File: config.mk
export PLATFORM = ihp-sg13g2
export DESIGN_NAME = mem_bus_arbiter
export DESIGN_NICKNAME = d
export VERILOG_FILES = /design/src/rtl/mem_bus_arbiter.sv
export SDC_FILE = /design/constraint.sdc
export NUM_CORES = 1
export LEC_CHECK = 0
export CORE_ASPECT_RATIO = 2
export CORE_UTILIZATION = 67
export DETAILED_ROUTE_END_ITERATION = 10
export DONT_BUFFER_PORTS = 1
export GPL_ROUTABILITY_DRIVEN = 0
export PLACE_DENSITY_LB_ADDON = 0.25
export SLEW_MARGIN = 0
export SYNTH_ARGS = -nofsm -noshare
export SYNTH_HDL_FRONTEND = slang
export SYNTH_SLANG_ARGS = --single-unit
File: constraint.sdc
create_clock -name clk -period 1.8 [get_ports clk]
set_clock_uncertainty 0.1 [all_clocks]
set_input_delay 0.36 -clock clk [delete_from_list [all_inputs] [get_ports clk]]
set_output_delay 0.36 -clock clk [all_outputs]
set_load 0.01 [all_outputs]
File: src/rtl/mem_bus_arbiter.sv
// Arbitrates a single-port memory bus between instruction fetch and MEM-stage data access.
// Define ROUND_ROBIN_EN to alternate grants on conflict; otherwise MEM has fixed priority.
module mem_bus_arbiter #(
  parameter int unsigned ADDR_W  = 32,
  parameter int unsigned DATA_W  = 32,
  parameter int unsigned TIMEOUT = 15
) (
  input  logic                clk,
  input  logic                rst,
  input  logic                if_req,
  input  logic [ADDR_W-1:0]   if_addr,
  output logic [DATA_W-1:0]   if_rdata,
  output logic                if_ack,
  input  logic                mem_req,
  input  logic                mem_we,
  input  logic [DATA_W/8-1:0] mem_sel,
  input  logic [ADDR_W-1:0]   mem_addr,
  input  logic [DATA_W-1:0]   mem_wdata,
  output logic [DATA_W-1:0]   mem_rdata,
  output logic                mem_ack,
  output logic                bus_ce,
  output logic                bus_we,
  output logic [DATA_W/8-1:0] bus_sel,
  output logic [ADDR_W-1:0]   bus_addr,
  output logic [DATA_W-1:0]   bus_wdata,
  input  logic [DATA_W-1:0]   bus_rdata,
  input  logic                bus_ack,
  output logic                stall_if,
  output logic                stall_mem,
  output logic                bus_err
);

  localparam int unsigned SelW = DATA_W / 8;
  localparam int unsigned CntW = $clog2(TIMEOUT);

  typedef enum logic [1:0] {StIdle, StBusyIf, StBusyMem} state_e;

  state_e            state_q, state_d;
  logic [CntW-1:0]   cnt_q, cnt_d;
  logic              bus_ce_q, bus_ce_d;
  logic              bus_we_q, bus_we_d;
  logic [SelW-1:0]   bus_sel_q, bus_sel_d;
  logic [ADDR_W-1:0] bus_addr_q, bus_addr_d;
  logic [DATA_W-1:0] bus_wdata_q, bus_wdata_d;
  logic [DATA_W-1:0] if_rdata_q, if_rdata_d;
  logic [DATA_W-1:0] mem_rdata_q, mem_rdata_d;
  logic              if_ack_q, if_ack_d;
  logic              mem_ack_q, mem_ack_d;
  logic              bus_err_q, bus_err_d;

  // A requester whose ack is showing this cycle is still holding req; don't re-grant it.
  logic if_elig, mem_elig, grant_mem, grant_if;
  assign if_elig  = if_req & ~if_ack_q;
  assign mem_elig = mem_req & ~mem_ack_q;

`ifdef ROUND_ROBIN_EN
  // 0 = IF granted last, 1 = MEM granted last.
  logic last_grant_q, last_grant_d;
  assign grant_mem = mem_elig & (~if_elig | ~last_grant_q);
  assign last_grant_d = (state_q == StIdle && (grant_mem || grant_if)) ? grant_mem : last_grant_q;

  always_ff @(posedge clk) begin
    if (rst) last_grant_q <= 1'b0;
    else     last_grant_q <= last_grant_d;
  end
`else
  assign grant_mem = mem_elig;
`endif
  assign grant_if = if_elig & ~grant_mem;

  always_comb begin
    state_d     = state_q;
    cnt_d       = cnt_q;
    bus_ce_d    = bus_ce_q;
    bus_we_d    = bus_we_q;
    bus_sel_d   = bus_sel_q;
    bus_addr_d  = bus_addr_q;
    bus_wdata_d = bus_wdata_q;
    if_rdata_d  = if_rdata_q;
    mem_rdata_d = mem_rdata_q;
    if_ack_d    = 1'b0;
    mem_ack_d   = 1'b0;
    bus_err_d   = 1'b0;
    unique case (state_q)
      StIdle: begin
        if (grant_mem) begin
          state_d     = StBusyMem;
          cnt_d       = '0;
          bus_ce_d    = 1'b1;
          bus_we_d    = mem_we;
          bus_sel_d   = mem_sel;
          bus_addr_d  = mem_addr;
          bus_wdata_d = mem_wdata;
        end else if (grant_if) begin
          state_d     = StBusyIf;
          cnt_d       = '0;
          bus_ce_d    = 1'b1;
          bus_we_d    = 1'b0;
          bus_sel_d   = '1;
          bus_addr_d  = if_addr;
          bus_wdata_d = '0;
        end
      end
      StBusyIf, StBusyMem: begin
        // A bus_ack arriving on the last allowed cycle still completes normally.
        if (bus_ack || cnt_q == CntW'(TIMEOUT - 1)) begin
          state_d   = StIdle;
          bus_ce_d  = 1'b0;
          bus_err_d = ~bus_ack;
          if (state_q == StBusyIf) begin
            if_ack_d   = 1'b1;
            if_rdata_d = bus_ack ? bus_rdata : '0;
          end else begin
            mem_ack_d   = 1'b1;
            mem_rdata_d = bus_ack ? bus_rdata : '0;
          end
        end else begin
          cnt_d = cnt_q + CntW'(1);
        end
      end
      default: begin
        state_d  = StIdle;
        bus_ce_d = 1'b0;
      end
    endcase
  end

  always_ff @(posedge clk) begin
    if (rst) begin
      state_q     <= StIdle;
      cnt_q       <= '0;
      bus_ce_q    <= 1'b0;
      bus_we_q    <= 1'b0;
      bus_sel_q   <= '0;
      bus_addr_q  <= '0;
      bus_wdata_q <= '0;
      if_rdata_q  <= '0;
      mem_rdata_q <= '0;
      if_ack_q    <= 1'b0;
      mem_ack_q   <= 1'b0;
      bus_err_q   <= 1'b0;
    end else begin
      state_q     <= state_d;
      cnt_q       <= cnt_d;
      bus_ce_q    <= bus_ce_d;
      bus_we_q    <= bus_we_d;
      bus_sel_q   <= bus_sel_d;
      bus_addr_q  <= bus_addr_d;
      bus_wdata_q <= bus_wdata_d;
      if_rdata_q  <= if_rdata_d;
      mem_rdata_q <= mem_rdata_d;
      if_ack_q    <= if_ack_d;
      mem_ack_q   <= mem_ack_d;
      bus_err_q   <= bus_err_d;
    end
  end

  assign bus_ce    = bus_ce_q;
  assign bus_we    = bus_we_q;
  assign bus_sel   = bus_sel_q;
  assign bus_addr  = bus_addr_q;
  assign bus_wdata = bus_wdata_q;
  assign if_rdata  = if_rdata_q;
  assign mem_rdata = mem_rdata_q;
  assign if_ack    = if_ack_q;
  assign mem_ack   = mem_ack_q;
  assign bus_err   = bus_err_q;
  assign stall_if  = if_req & ~if_ack_q;
  assign stall_mem = mem_req & ~mem_ack_q;

endmodule

File: ihp-sg13g2_excerpts/config.mk
# Excerpt of ihp-sg13g2/config.mk
# A value set with ?= is a default, which the design's own settings replace.
export DONT_USE_CELLS += \
sg13g2_lgcp_1 \
sg13g2_sighold \
sg13g2_slgcp_1 \
sg13g2_dfrbp_2
export IO_PLACER_V ?= Metal2
export IO_PLACER_H ?= Metal3
export CORE_MARGIN ?= 17.5
export PLACE_DENSITY ?= 0.65
export MIN_ROUTING_LAYER    ?= Metal2
export MAX_ROUTING_LAYER    ?= Metal5
File: ihp-sg13g2_excerpts/tech.lef
# Excerpt of ihp-sg13g2/lef/sg13g2_tech.lef
LAYER Metal2
  TYPE ROUTING ;
  DIRECTION VERTICAL ;
  PITCH 0.48 ;
  WIDTH 0.20 ;
END Metal2
LAYER Metal3
  TYPE ROUTING ;
  DIRECTION HORIZONTAL ;
  PITCH 0.42 ;
  WIDTH 0.20 ;
END Metal3
LAYER Metal4
  TYPE ROUTING ;
  DIRECTION VERTICAL ;
  PITCH 0.48 ;
  WIDTH 0.20 ;
END Metal4
LAYER Metal5
  TYPE ROUTING ;
  DIRECTION HORIZONTAL ;
  PITCH 0.42 ;
  WIDTH 0.20 ;
END Metal5
# Excerpt of ihp-sg13g2/lef/sg13g2_stdcell.lef
SITE CoreSite
  CLASS CORE ;
  SIZE 0.48 BY 3.78 ;
END CoreSite
File: ihp-sg13g2_excerpts/setRC.tcl
# Excerpt of ihp-sg13g2/setRC.tcl
# Resistance in kohm and capacitance in pF, per um of wire. Final timing uses extracted values instead.
set_layer_rc -layer Metal2 -resistance 2.53519E-03 -capacitance 1.69121E-04
set_layer_rc -layer Metal3 -resistance 1.54329E-03 -capacitance 1.82832E-04
set_layer_rc -layer Metal4 -resistance 6.31424E-04 -capacitance 1.66454E-04
set_layer_rc -layer Metal5 -resistance 6.84051E-04 -capacitance 8.57431E-05
set_wire_rc -signal -resistance 2.07259E-03 -capacitance 1.73072E-04
set_wire_rc -clock -resistance 2.48603E-03 -capacitance 1.44812E-04
File: ihp-sg13g2_excerpts/cells.lib
/* Parts of the Liberty data used for synthesis and timing (excerpt, values as in the source). It
   holds, for a selection of cell families, the type with the most instances after synthesis of run
   1. Some cells of the worst setup path after synthesis of run 1 are included. Some of that path's
   arcs have their delay table, with only the index points near the path's slews and loads. Of an
   arc's conditions, only those that set its delay on the path are kept. Other cells, attributes and
   tables are omitted. */
/* ihp-sg13g2/lib/sg13g2_stdcell_typ_1p20V_25C.lib */
library (sg13g2_stdcell_typ_1p20V_25C) {
  delay_model : table_lookup;
  capacitive_load_unit (1,pf);
  leakage_power_unit : "1pW";
  time_unit : "1ns";
  voltage_unit : "1V";
  input_threshold_pct_fall : 50;
  input_threshold_pct_rise : 50;
  nom_temperature : 25;
  nom_voltage : 1.2;
  output_threshold_pct_fall : 50;
  output_threshold_pct_rise : 50;
  slew_lower_threshold_pct_fall : 20;
  slew_lower_threshold_pct_rise : 20;
  slew_upper_threshold_pct_fall : 80;
  slew_upper_threshold_pct_rise : 80;
  operating_conditions (sg13g2_stdcell_typ_1p20V_25C) {
    process : 1;
    temperature : 25;
    voltage : 1.2;
  }
  lu_table_template (TIMING_DELAY_7x7ds1) {
    variable_1 : input_net_transition;
    variable_2 : total_output_net_capacitance;
  }
  cell (sg13g2_buf_4) {
    area : 14.5152;
    pin (X) {
      direction : "output";
      function : "A";
      timing () {
        related_pin : "A";
        timing_sense : positive_unate;
        timing_type : combinational;
        cell_rise (TIMING_DELAY_7x7ds1) {
          index_1 ("0.0186, 0.0966, 0.174");
          index_2 ("0.001, 0.0936, 0.156");
          values ( \
            "0.0708627, 0.146472, 0.190494", \
            "0.112562, 0.189354, 0.233147", \
            "0.142069, 0.221334, 0.264958" \
          );
        }
      }
    }
    pin (A) {
      direction : "input";
      capacitance : 0.00370215;
    }
  }
  cell (sg13g2_dfrbpq_1) {
    area : 48.9888;
    cell_leakage_power : 510.516;
    pin (Q) {
      direction : "output";
      function : "IQ";
    }
    pin (CLK) {
      direction : "input";
      capacitance : 0.00276968;
    }
    pin (D) {
      direction : "input";
      capacitance : 0.00141962;
    }
    pin (RESET_B) {
      direction : "input";
      capacitance : 0.00508666;
    }
    ff (IQ,IQN) {
      clear : "RESET_B'";
      clocked_on : "CLK";
      next_state : "D";
    }
  }
  cell (sg13g2_inv_4) {
    area : 10.8864;
    pin (Y) {
      direction : "output";
      function : "!(A)";
      timing () {
        related_pin : "A";
        timing_sense : negative_unate;
        timing_type : combinational;
        cell_rise (TIMING_DELAY_7x7ds1) {
          index_1 ("0.0186, 0.0966");
          index_2 ("0.001, 0.0936");
          values ( \
            "0.01671, 0.0844096", \
            "0.031066, 0.126824" \
          );
        }
      }
    }
    pin (A) {
      direction : "input";
      capacitance : 0.0112211;
    }
  }
  cell (sg13g2_mux2_1) {
    area : 18.144;
    pin (X) {
      direction : "output";
      function : "(!S*A0)+(S*A1)";
      timing () {
        related_pin : "S";
        timing_sense : negative_unate;
        timing_type : combinational;
        when : "(A0 * !A1)";
        cell_fall (TIMING_DELAY_7x7ds1) {
          index_1 ("0.0186, 0.0966");
          index_2 ("0.001, 0.0234");
          values ( \
            "0.138607, 0.204684", \
            "0.171992, 0.237997" \
          );
        }
      }
    }
    pin (A0) {
      direction : "input";
      capacitance : 0.00278055;
    }
    pin (A1) {
      direction : "input";
      capacitance : 0.00288461;
    }
    pin (S) {
      direction : "input";
      capacitance : 0.00505031;
    }
  }
  cell (sg13g2_nand2b_2) {
    area : 14.5152;
    pin (Y) {
      direction : "output";
      function : "!(!A_N*B)";
      timing () {
        related_pin : "B";
        timing_sense : negative_unate;
        timing_type : combinational;
        cell_fall (TIMING_DELAY_7x7ds1) {
          index_1 ("0.0186, 0.0966");
          index_2 ("0.001, 0.0468");
          values ( \
            "0.0274965, 0.129096", \
            "0.0485484, 0.170376" \
          );
        }
      }
    }
    pin (A_N) {
      direction : "input";
      capacitance : 0.00219968;
    }
    pin (B) {
      direction : "input";
      capacitance : 0.00561566;
    }
  }
  cell (sg13g2_nand3_1) {
    area : 9.072;
    cell_leakage_power : 87.1848;
    pin (Y) {
      direction : "output";
      function : "!(A*B*C)";
    }
    pin (A) {
      direction : "input";
      capacitance : 0.00287977;
    }
    pin (B) {
      direction : "input";
      capacitance : 0.00300949;
    }
    pin (C) {
      direction : "input";
      capacitance : 0.00297917;
    }
  }
  cell (sg13g2_nor2_1) {
    area : 7.2576;
    cell_leakage_power : 82.9235;
    pin (Y) {
      direction : "output";
      function : "!(A+B)";
      timing () {
        related_pin : "B";
        timing_sense : negative_unate;
        timing_type : combinational;
        cell_rise (TIMING_DELAY_7x7ds1) {
          index_1 ("0.0186, 0.0966");
          index_2 ("0.001, 0.0234, 0.039");
          values ( \
            "0.0354437, 0.167884, 0.257977", \
            "0.0583183, 0.203188, 0.293381" \
          );
        }
      }
    }
    pin (A) {
      direction : "input";
      capacitance : 0.00304068;
    }
    pin (B) {
      direction : "input";
      capacitance : 0.00291906;
    }
  }
}
Yosys cells after proc, flatten, opt, wreduce, memory -nomap -nowiden
Index checks and enable logic that the tools add are counted.

storage, ports and cells
  flip-flop bits (word level) = 143
  bits in latches = 0
  memory bits (writable) = 0
  bits in read-only memories = 0
  bits of input ports = 138
  word-level logic and storage cells = 63
  memories kept = 0

operators by class
  add/subtract/negate cells = 1
  multiply operators = 0
  divide/modulo/power cells = 0
  order comparisons = 0
  equality and inequality tests = 6
  shift operators = 0
  multiplexer cells = 23
  bitwise gates (word level) = 10
  reductions and logical operators = 11

operators with widths
  cell                                                             count
  32-bit two-way mux                                               5
  4-bit two-way mux                                                5
  3-bit AND reduction                                              3
  4-bit case mux with 2 select lines                               1
  1-bit two-way mux                                                7
  1-bit NOT                                                        7
  2-bit two-way mux                                                3
  4-bit by 1-bit adder with 4-bit output, second input constant    1
  4-bit == test, second input constant                             1
  2-bit != test, second input constant                             2
  2-bit case mux with 2 select lines                               1
  2-bit AND reduction                                              2
  2-bit nonzero test                                               2
  1-bit bitwise AND                                                3
  3-bit != test, second input constant                             1
  3-bit OR reduction                                               1
  2-bit by 1-bit == test with 1-bit output, second input constant  1
  2-bit == test, second input constant                             1
  2-bit zero test                                                  1
  1-bit case mux with 2 select lines                               1
  2-bit OR reduction                                               1
  1-bit logical OR                                                 1

Depth between registers and ports, before layout
Gate-level depths: netlist of run 1.

  depth in word-level cells = 7
  mapped depth = 7
  gate-level depth less buffers = 5

Worst setup path after synthesis of run 1
Ideal clock, no wire load.

  path type = input -> register
  start = input mem_req
  end = register bus_addr_q[24], in the netlist bus_addr[24]
  library setup time = 0.130 ns
  arrival time = 0.897 ns
  slack = 0.673 ns
  stages = 6
  cell sequence = nand2b_2 inv_4 buf_4 mux2_1 nor2_1 nor3_2

on the way
  cells in the longest elaborated chain, start to end = 5
  elaborated cells on any way between the ends = 6

ends and longest elaborated chain
  item                           line  source
  from (decl)                    14    input logic mem_req,
  1-bit bitwise AND (*)          -
  net stall_mem                  29    output logic stall_mem,
  1-bit NOT                      69    assign grant_if = if_elig & ~grant_mem;
  1-bit bitwise AND              69
  2-bit nonzero test (no line)   -
  2-bit AND reduction (no line)  -
  to (signal assigned)           148   bus_addr_q <= bus_addr_d;
  to (decl)                      43    logic [ADDR_W-1:0] bus_addr_q, bus_addr_d;

Mark *: on every way through the listed nets, which the timed path passes. The rest lies on a longest branch.
A chain may end at the register's enable or synchronous reset.

Final worst setup path of run 1
  start = register mem_ack_q, in the netlist mem_ack
  end = output stall_mem

on the way
  cells in the longest elaborated chain, start to end = 2

ends and longest elaborated chain
  item                    line  source
  from (decl)             48    logic mem_ack_q, mem_ack_d;
  from (signal assigned)  153   mem_ack_q <= mem_ack_d;
  1-bit NOT               169   assign stall_mem = mem_req & ~mem_ack_q;
  1-bit bitwise AND       169
  to (decl)               29

No other way between the ends.

The excerpt's cells in the synthesized netlist of run 1
instances and area
  cell type         count  area of all instances (um^2)
  dfrbpq_1          143    7005.4
  nand3_1           71     644.1
  nor2_1            71     515.3
  mux2_1            32     580.6
  buf_4             20     290.3
  nand2b_2          1      14.5
  inv_4             1      10.9
  other types (23)  324    3353.5
  total             663    12414.6

Slew, load and delay along the worst setup path after synthesis of run 1
Ideal clock, no wire load.

start of the path
  path type = input -> register
  input arrival = 0.3600 ns

arcs
  cell type  pins  transitions  input transition (ns)  fanout  load capacitance (pF)  cell delay (ns)
  nand2b_2   B->Y  rise->fall   0.0000                 4       0.0255                 0.0742
  inv_4      A->Y  fall->rise   0.0885                 7       0.0320                 0.0606
  buf_4      A->X  rise->rise   0.0510                 10      0.0538                 0.1316
  mux2_1     S->X  rise->fall   0.0700                 1       0.0028                 0.1660
  nor2_1     B->Y  fall->rise   0.0344                 1       0.0057                 0.0686
  nor3_2     C->Y  rise->fall   0.0682                 1       0.0014                 0.0362

at the end point
  arrival time = 0.8972 ns
  data required time = 1.5699 ns
  slack = 0.6727 ns

==> impl_metrics.tcl, run 1 <==
set metrics [dict create \
    setup_viol 0 \
    synth_comb_area_leader "simple AND/OR/NAND/NOR gates" \
    path_class "register to primary output" \
    num_rows 50 \
    synth_cell_types 30 \
    area_delta_synth_final_pct 24.2 \
    yosysMostFrequentCell "dfrbpq_1" \
    dp.cells 804 \
    cts_root_buf "buf_8" \
    firstDrtPassIters 5 \
    dp_slack_ns 0.305 \
    irDropWorstVdd_mv 7.37 \
    power.density_nw_per_um2 596 \
    multi_input_area_um2 4520 \
    max_cap_violations 0 \
    fill_cells 555 \
    io_buffers 0 \
    drv_fanout 2 \
    synthSimpleGateAreaFrac_pct 17.8 \
    fin_ws_ns 0.134 \
    cts.path.max_buffers 3 \
    total_power_mw 9.19 \
    fin_crit_sh_pct 92.6 \
    max_freq_mhz 600 \
    antenna_cells 0 \
    relSlewSlack_pct 88.5 \
    grt_overflow_total 0 \
    seq_area_frac_synth_pct 56.4 \
    drc_errors 0 \
    start_util_pct 68.4 \
    failed_checks "negative hold slack, max-fanout violations" \
    metal3WireLength_um 13100 \
    netlist_instances 663 \
    rsz0062_at_grt "no" \
    grt_pass1_wl_um 46400 \
    synthTopCellsByArea "dfrbpq_1, nand3_1, a21oi_1, o21ai_1, mux2_1" \
    ys.flop_type "dfrbpq_1" \
    die_x_um 131 \
    cts_setup_buffers 0 \
    antenna_found_initial 0 \
    placed_cell_area_um2 13200 \
    core_um2 18100 \
    drtAntennaViolNets 0 \
    synth_common_cells "dfrbpq_1, nand3_1, nor2_1" \
    tns_ns 0 \
    fin_cells 910 \
    synth_top_area_cell "dfrbpq_1" \
    drtIter0Drc 579 \
    htreeDepth 5 \
    worstMarginPinSlew_ns 0.288 \
    n_tap_cell 0 \
    synth-seq-cells 143 \
    dp_hpwl_um 21900 \
    wl_um 32600 \
    drive_above_1_share_pct 14.2 \
    synth.area.mux_share_pct 4.68 \
    grt_use_total_pct 14.4 \
    min_path_type "input pin to register" \
    cp.arrival_ns 1.21 \
    synth_warnings 1 \
    critPathLaunchType "register" \
    hold_violations 29 \
    cts_tree "built" \
    synth.avg_cell_area_um2 18.7 \
    die_h_um 228 \
    status "finished with violations" \
    syn-cell-area_um2 12400 \
    whs_ns -0.0274 \
    finalInstanceArea_um2 15400 \
    min_period_ns 1.67 \
    grt_max_degree 112 \
    synth_xor_xnor_area_share_pct 0.117 \
    fin_nets 1035 \
    path_clk_slew_ns 0.03 \
    cp.required_ns 1.34 \
    crit_path_end_kind "primary output" \
    drv_slew 0 \
    die-area_um2 29900 \
    cp_max_fo 8 \
    wl_metal4_um 2740 \
    cts_made_buffers 49 \
    power_leakage_nw 304 \
    drt-metal2-wl_um 16800 \
    ioPinCount 277 \
    grt_pass1_vias 5705 \
    vias 6106 \
    synth_compound_area_share_pct 13.8 \
    yosys.area.top_type_share_pct 56.4 \
    viasPerCell 6.71 \
    clock_latency_ns 0.37 \
    register_area_um2 7010 \
    wl_per_cell_um 35.9 \
    clock_sinks 143 \
]
## metrics by stage
stage          hold slack (ns)  util [%]
2_1_floorplan            0.197         -
3_3_place_gp             0.216      72.7
3_5_place_dp             0.231      72.7
4_1_cts               0.000314      83.6
5_1_grt                0.00132      85.0
6_report               -0.0274      85.0
## critical path, cell delays in order (launching register included)
cell      delay [ns]
dfrbpq_1        0.21
nand2b_2        0.19
inv_4           0.08
buf_2           0.16
buf_2           0.18
## per-layer routing
| layer | share of wire (%) | global-route usage (%) |
|---|---|---|
| Metal5 | 0.077 | 0 |
| Metal4 | 8.4 | 1.80 |
| Metal3 | 40 | 19.4 |
| Metal2 | 51 | 39.3 |
## path summary, 6_finish.rpt
kind,start,end,slack [ns],depth (start not counted)
hold reg to reg,cnt_q[2]$_SDFFE_PP0P_,cnt_q[2]$_SDFFE_PP0P_,0.24,2
setup / recovery,mem_ack$_SDFF_PP0_,stall_mem,0.13,4
setup reg to reg,state_q[1]$_SDFFE_PP0P_,mem_rdata[27]$_SDFFE_PP0P_,0.14,7
hold / removal,rst,bus_addr[3]$_SDFFE_PP0P_,-0.03,1
## cells in the final DEF, fill, tap and decap left out, types with 31 or more instances in the layout
cell / netlist / final
a21oi_1: 68 / 68
a22oi_1: 35 / 35
buf_1: 23 / 58
buf_8: 8 / 34
dfrbpq_1: 143 / 143
dlygate4sd3_1: 0 / 37
inv_1: 16 / 31
mux2_1: 32 / 32
nand3_1: 71 / 71
nor2_1: 71 / 71
nor2_2: 33 / 33
o21ai_1: 65 / 65
tiehi: 1 / 143
## report_power, final
group          switching, mW  internal (mW)
registers              0.164           4.56
clock network           1.17           2.66
logic                  0.386          0.255
## flip-flops by register name, summed over array words and instances (netlist names), 2 cells and up
register / cells
mem_rdata: 32
cnt_q: 4
bus_wdata: 32
state_q: 2
bus_sel: 4
bus_addr: 32
if_rdata: 32
## cell families (layout without fill, tap and decap cells)
family                    after synthesis  in the layout
and+or+nand+nor                       226            226
AOI/OAI and AO/OA                     177            177
DFF                                   143            143
buffers and inverters                  83            188
muxes                                  32             32
other                                   1            143
xor gates and xnor gates                1              1
## what timing repair did
item / CTS / global route
hold endpoints to repair: 49 / 23
setup endpoints to repair: 0 / 1
resized for setup: 0 / 1
hold buffers: 23 / 14
## layout make-up
class / instances / share of cell area (%)
inverters: 17 / 0.635
flip-flops and latches: 143 / 45.4
tie cells: 143 / 6.73
repair buffers: 107 / 7.62
clock inverters: 15 / 0.529
clock buffers: 49 / 9.75
multi-input cells: 436 / 29.3
Power figures use the tool's default switching activity.
==> inputs of run 2 (changes only) <==
ABC_AREA = 1   (was unset)
CORE_UTILIZATION = 66   (was 67)
==> impl_metrics.tcl, run 2 <==
set metrics [dict create \
    clock_sinks 143 \
    hold_violations 54 \
    drtIter0Drc 379 \
    synthTopCellsByArea "dfrbpq_1, a21oi_1, nand3_1, nand2_1, a22oi_1" \
    drc_errors 0 \
    grt_overflow_total 0 \
    drv_slew 0 \
    tns_ns 0 \
    netlist_instances 668 \
    synth-seq-cells 143 \
    cts_tree "built" \
    antenna_cells 0 \
    synth_warnings 1 \
    io_buffers 0 \
    whs_ns -0.0253 \
    min_to "state_q[1]$_SDFFE_PP0P_" \
    r2r_slack_ns 0.30 \
    cp_max_fo 8 \
    grt_pass1_wl_um 41200 \
    worst_r2r_path_depth 7 \
    irDropWorstVdd_mv 7.09 \
    worstMarginPinSlew_ns 0.428 \
    grt_use_total_pct 13.2 \
    crit_path_end_kind "primary output" \
    critPathLaunch "mem_ack$_SDFF_PP0_" \
    cts_setup_buffers 0 \
    path_clk_slew_ns 0.03 \
    grt_max_degree 104 \
    num_rows 49 \
    drive_above_1_share_pct 7.49 \
    grt_pass1_vias 5288 \
    cts_root_buf "buf_8" \
    fin_nets 1006 \
    reg2reg_from "mem_ack$_SDFF_PP0_" \
    relSlewSlack_pct 82.9 \
    yosysMostFrequentCell "dfrbpq_1" \
    cp.required_ns 1.34 \
    slowest_stage "dfrbpq_1" \
    drtAntennaViolNets 0 \
    r2r_end "bus_addr[15]$_SDFFE_PP0P_" \
    cts_made_buffers 49 \
    antenna_found_initial 0 \
    clockPowerShare_pct 40.2 \
    die_x_um 129 \
    max_stage_delay_ns 0.22 \
    seq_area_frac_synth_pct 60.3 \
    synth_top_area_cell "dfrbpq_1" \
    dp_hpwl_um 21300 \
    p_sw_mw 1.84 \
    clock_latency_ns 0.36 \
    crit_path_cell_trace "nor2_2, buf_1, buf_2, buf_2" \
    die_h_um 223 \
    core_um2 17200 \
    cpMostUsedCell "buf_2" \
    pwr-share-seq_pct 52.3 \
    rsz0062_at_grt "no" \
    status "finished with violations" \
    die-area_um2 28700 \
    most-common-layout-cells "dfrbpq_1, tiehi, a21oi_1" \
    drv_fanout 1 \
    vias 5521 \
    cp.arrival_ns 1.25 \
    wl_per_cell_um 32.0 \
    hold_start "rst" \
    ys.flop_type "dfrbpq_1" \
    area_delta_synth_final_pct 22.0 \
    n_tap_cell 0 \
    min_path_type "input pin to register" \
    setup_viol 0 \
    path_class "register to primary output" \
    htreeDepth 5 \
    synth_common_cells "dfrbpq_1, a21oi_1, nand2_1" \
    synth.avg_cell_area_um2 17.4 \
    syn-cell-area_um2 11600 \
    start_util_pct 67.4 \
    internal-power_mw 7.60 \
    fin_crit_sh_pct 95.3 \
    synth_cell_types 19 \
    power_leakage_nw 289 \
    min_period_ns 1.71 \
    failed_checks "negative hold slack, max-fanout violations" \
    wl_um 28200 \
    critPathLaunchType "register" \
    cts.path.max_buffers 3 \
    yosys.area.top_type_share_pct 60.3 \
    power.density_nw_per_um2 666 \
    sw_frac_of_total_pct 19.5 \
    p_comb_share_pct 7.5 \
    max_freq_mhz 583 \
    firstDrtPassIters 4 \
    total_power_mw 9.44 \
    viasPerCell 6.27 \
    ioPinCount 277 \
    hold_depth 1 \
    fill_cells 624 \
    max_cap_violations 0 \
]
[run 2: final cells by class]
type | instances | area, µm² | share of cell area, %
repair buffers | 67 | 548 | 3.86
clock buffers | 49 | 1500 | 10.6
clock inverters | 15 | 81.6 | 0.576
tie cells | 143 | 1040 | 7.32
flip-flops and latches | 143 | 7010 | 49.4
inverters | 15 | 85.3 | 0.601
multi-input cells | 449 | 3920 | 27.7
[run 2: critical path, delay by kind of cell (launching register included)]
kind,cells,cell delay [ns]
buf+inv,3,0.50
simple gates,1,0.18
flops,1,0.22
[run 2: worst max path at each step]
stage	end	slack, ns	cells after the start
3_5_place_dp	bus_addr[21]$_SDFFE_PP0P_	0.19	8
5_1_grt	stall_mem	0.004	4
4_1_cts	stall_mem	0.01	4
3_3_place_gp	bus_addr[19]$_SDFFE_PP0P_	0.30	8
2_1_floorplan	stall_mem	0.58	4
6_report	stall_mem	0.09	4
[run 2: power by group through the flow]
| stage | sequential [mW] | clock, mW | combinational, mW |
|---|---|---|---|
| after global routing | 4.96 | 3.95 | 0.787 |
| after CTS | 4.95 | 3.80 | 0.677 |
| after global placement | 4.97 | 0 | 0.616 |
| final | 4.94 | 3.79 | 0.707 |
| after floorplan | 4.88 | 0 | 0.601 |
| after detailed placement | 4.97 | 0 | 0.658 |
[run 2: kinds of logic after synthesis]
logic type	after synthesis	synth area share (%)
other	1	0.0624
AOI/OAI and AO/OA	210	16.9
and+or+nand+nor	238	16.7
DFF	143	60.3
xor gates and xnor gates	1	0.125
buffers and inverters	75	5.93
[run 2: per-stage QoR]
| step | instances | setup WS [ns] | hold slack [ns] | instance area, µm² | utilization, % |
|---|---|---|---|---|---|
| final | 881 | 0.0852 | -0.0253 | 14200 | 82.3 |
| after detailed placement | 812 | 0.185 | 0.226 | 12500 | 72.6 |
| after floorplan | 810 | 0.584 | 0.191 | 12700 | - |
| after global placement | 812 | 0.302 | 0.210 | 12500 | 72.6 |
| after CTS | 878 | 0.0137 | 0.00231 | 14100 | 81.9 |
| after global routing | 881 | 0.00366 | 0.00240 | 14200 | 82.3 |
[run 2: routing by layer]
| metal | routed length (µm) | GRT usage [%] | vias to the layer above |
|---|---|---|---|
| Metal1 | - | - | 2679 |
| Metal2 | 14700 | 34.1 | 2638 |
| Metal3 | 12400 | 19.6 | 202 |
| Metal4 | 1080 | 0.514 | 2 |
| Metal5 | 23 | 0 | - |
[run 2: repair_timing]
action                     CTS  global route
setup endpoints to repair    0             1
hold endpoints to repair     2             3
hold buffers                 2             3
resized for setup            0             2
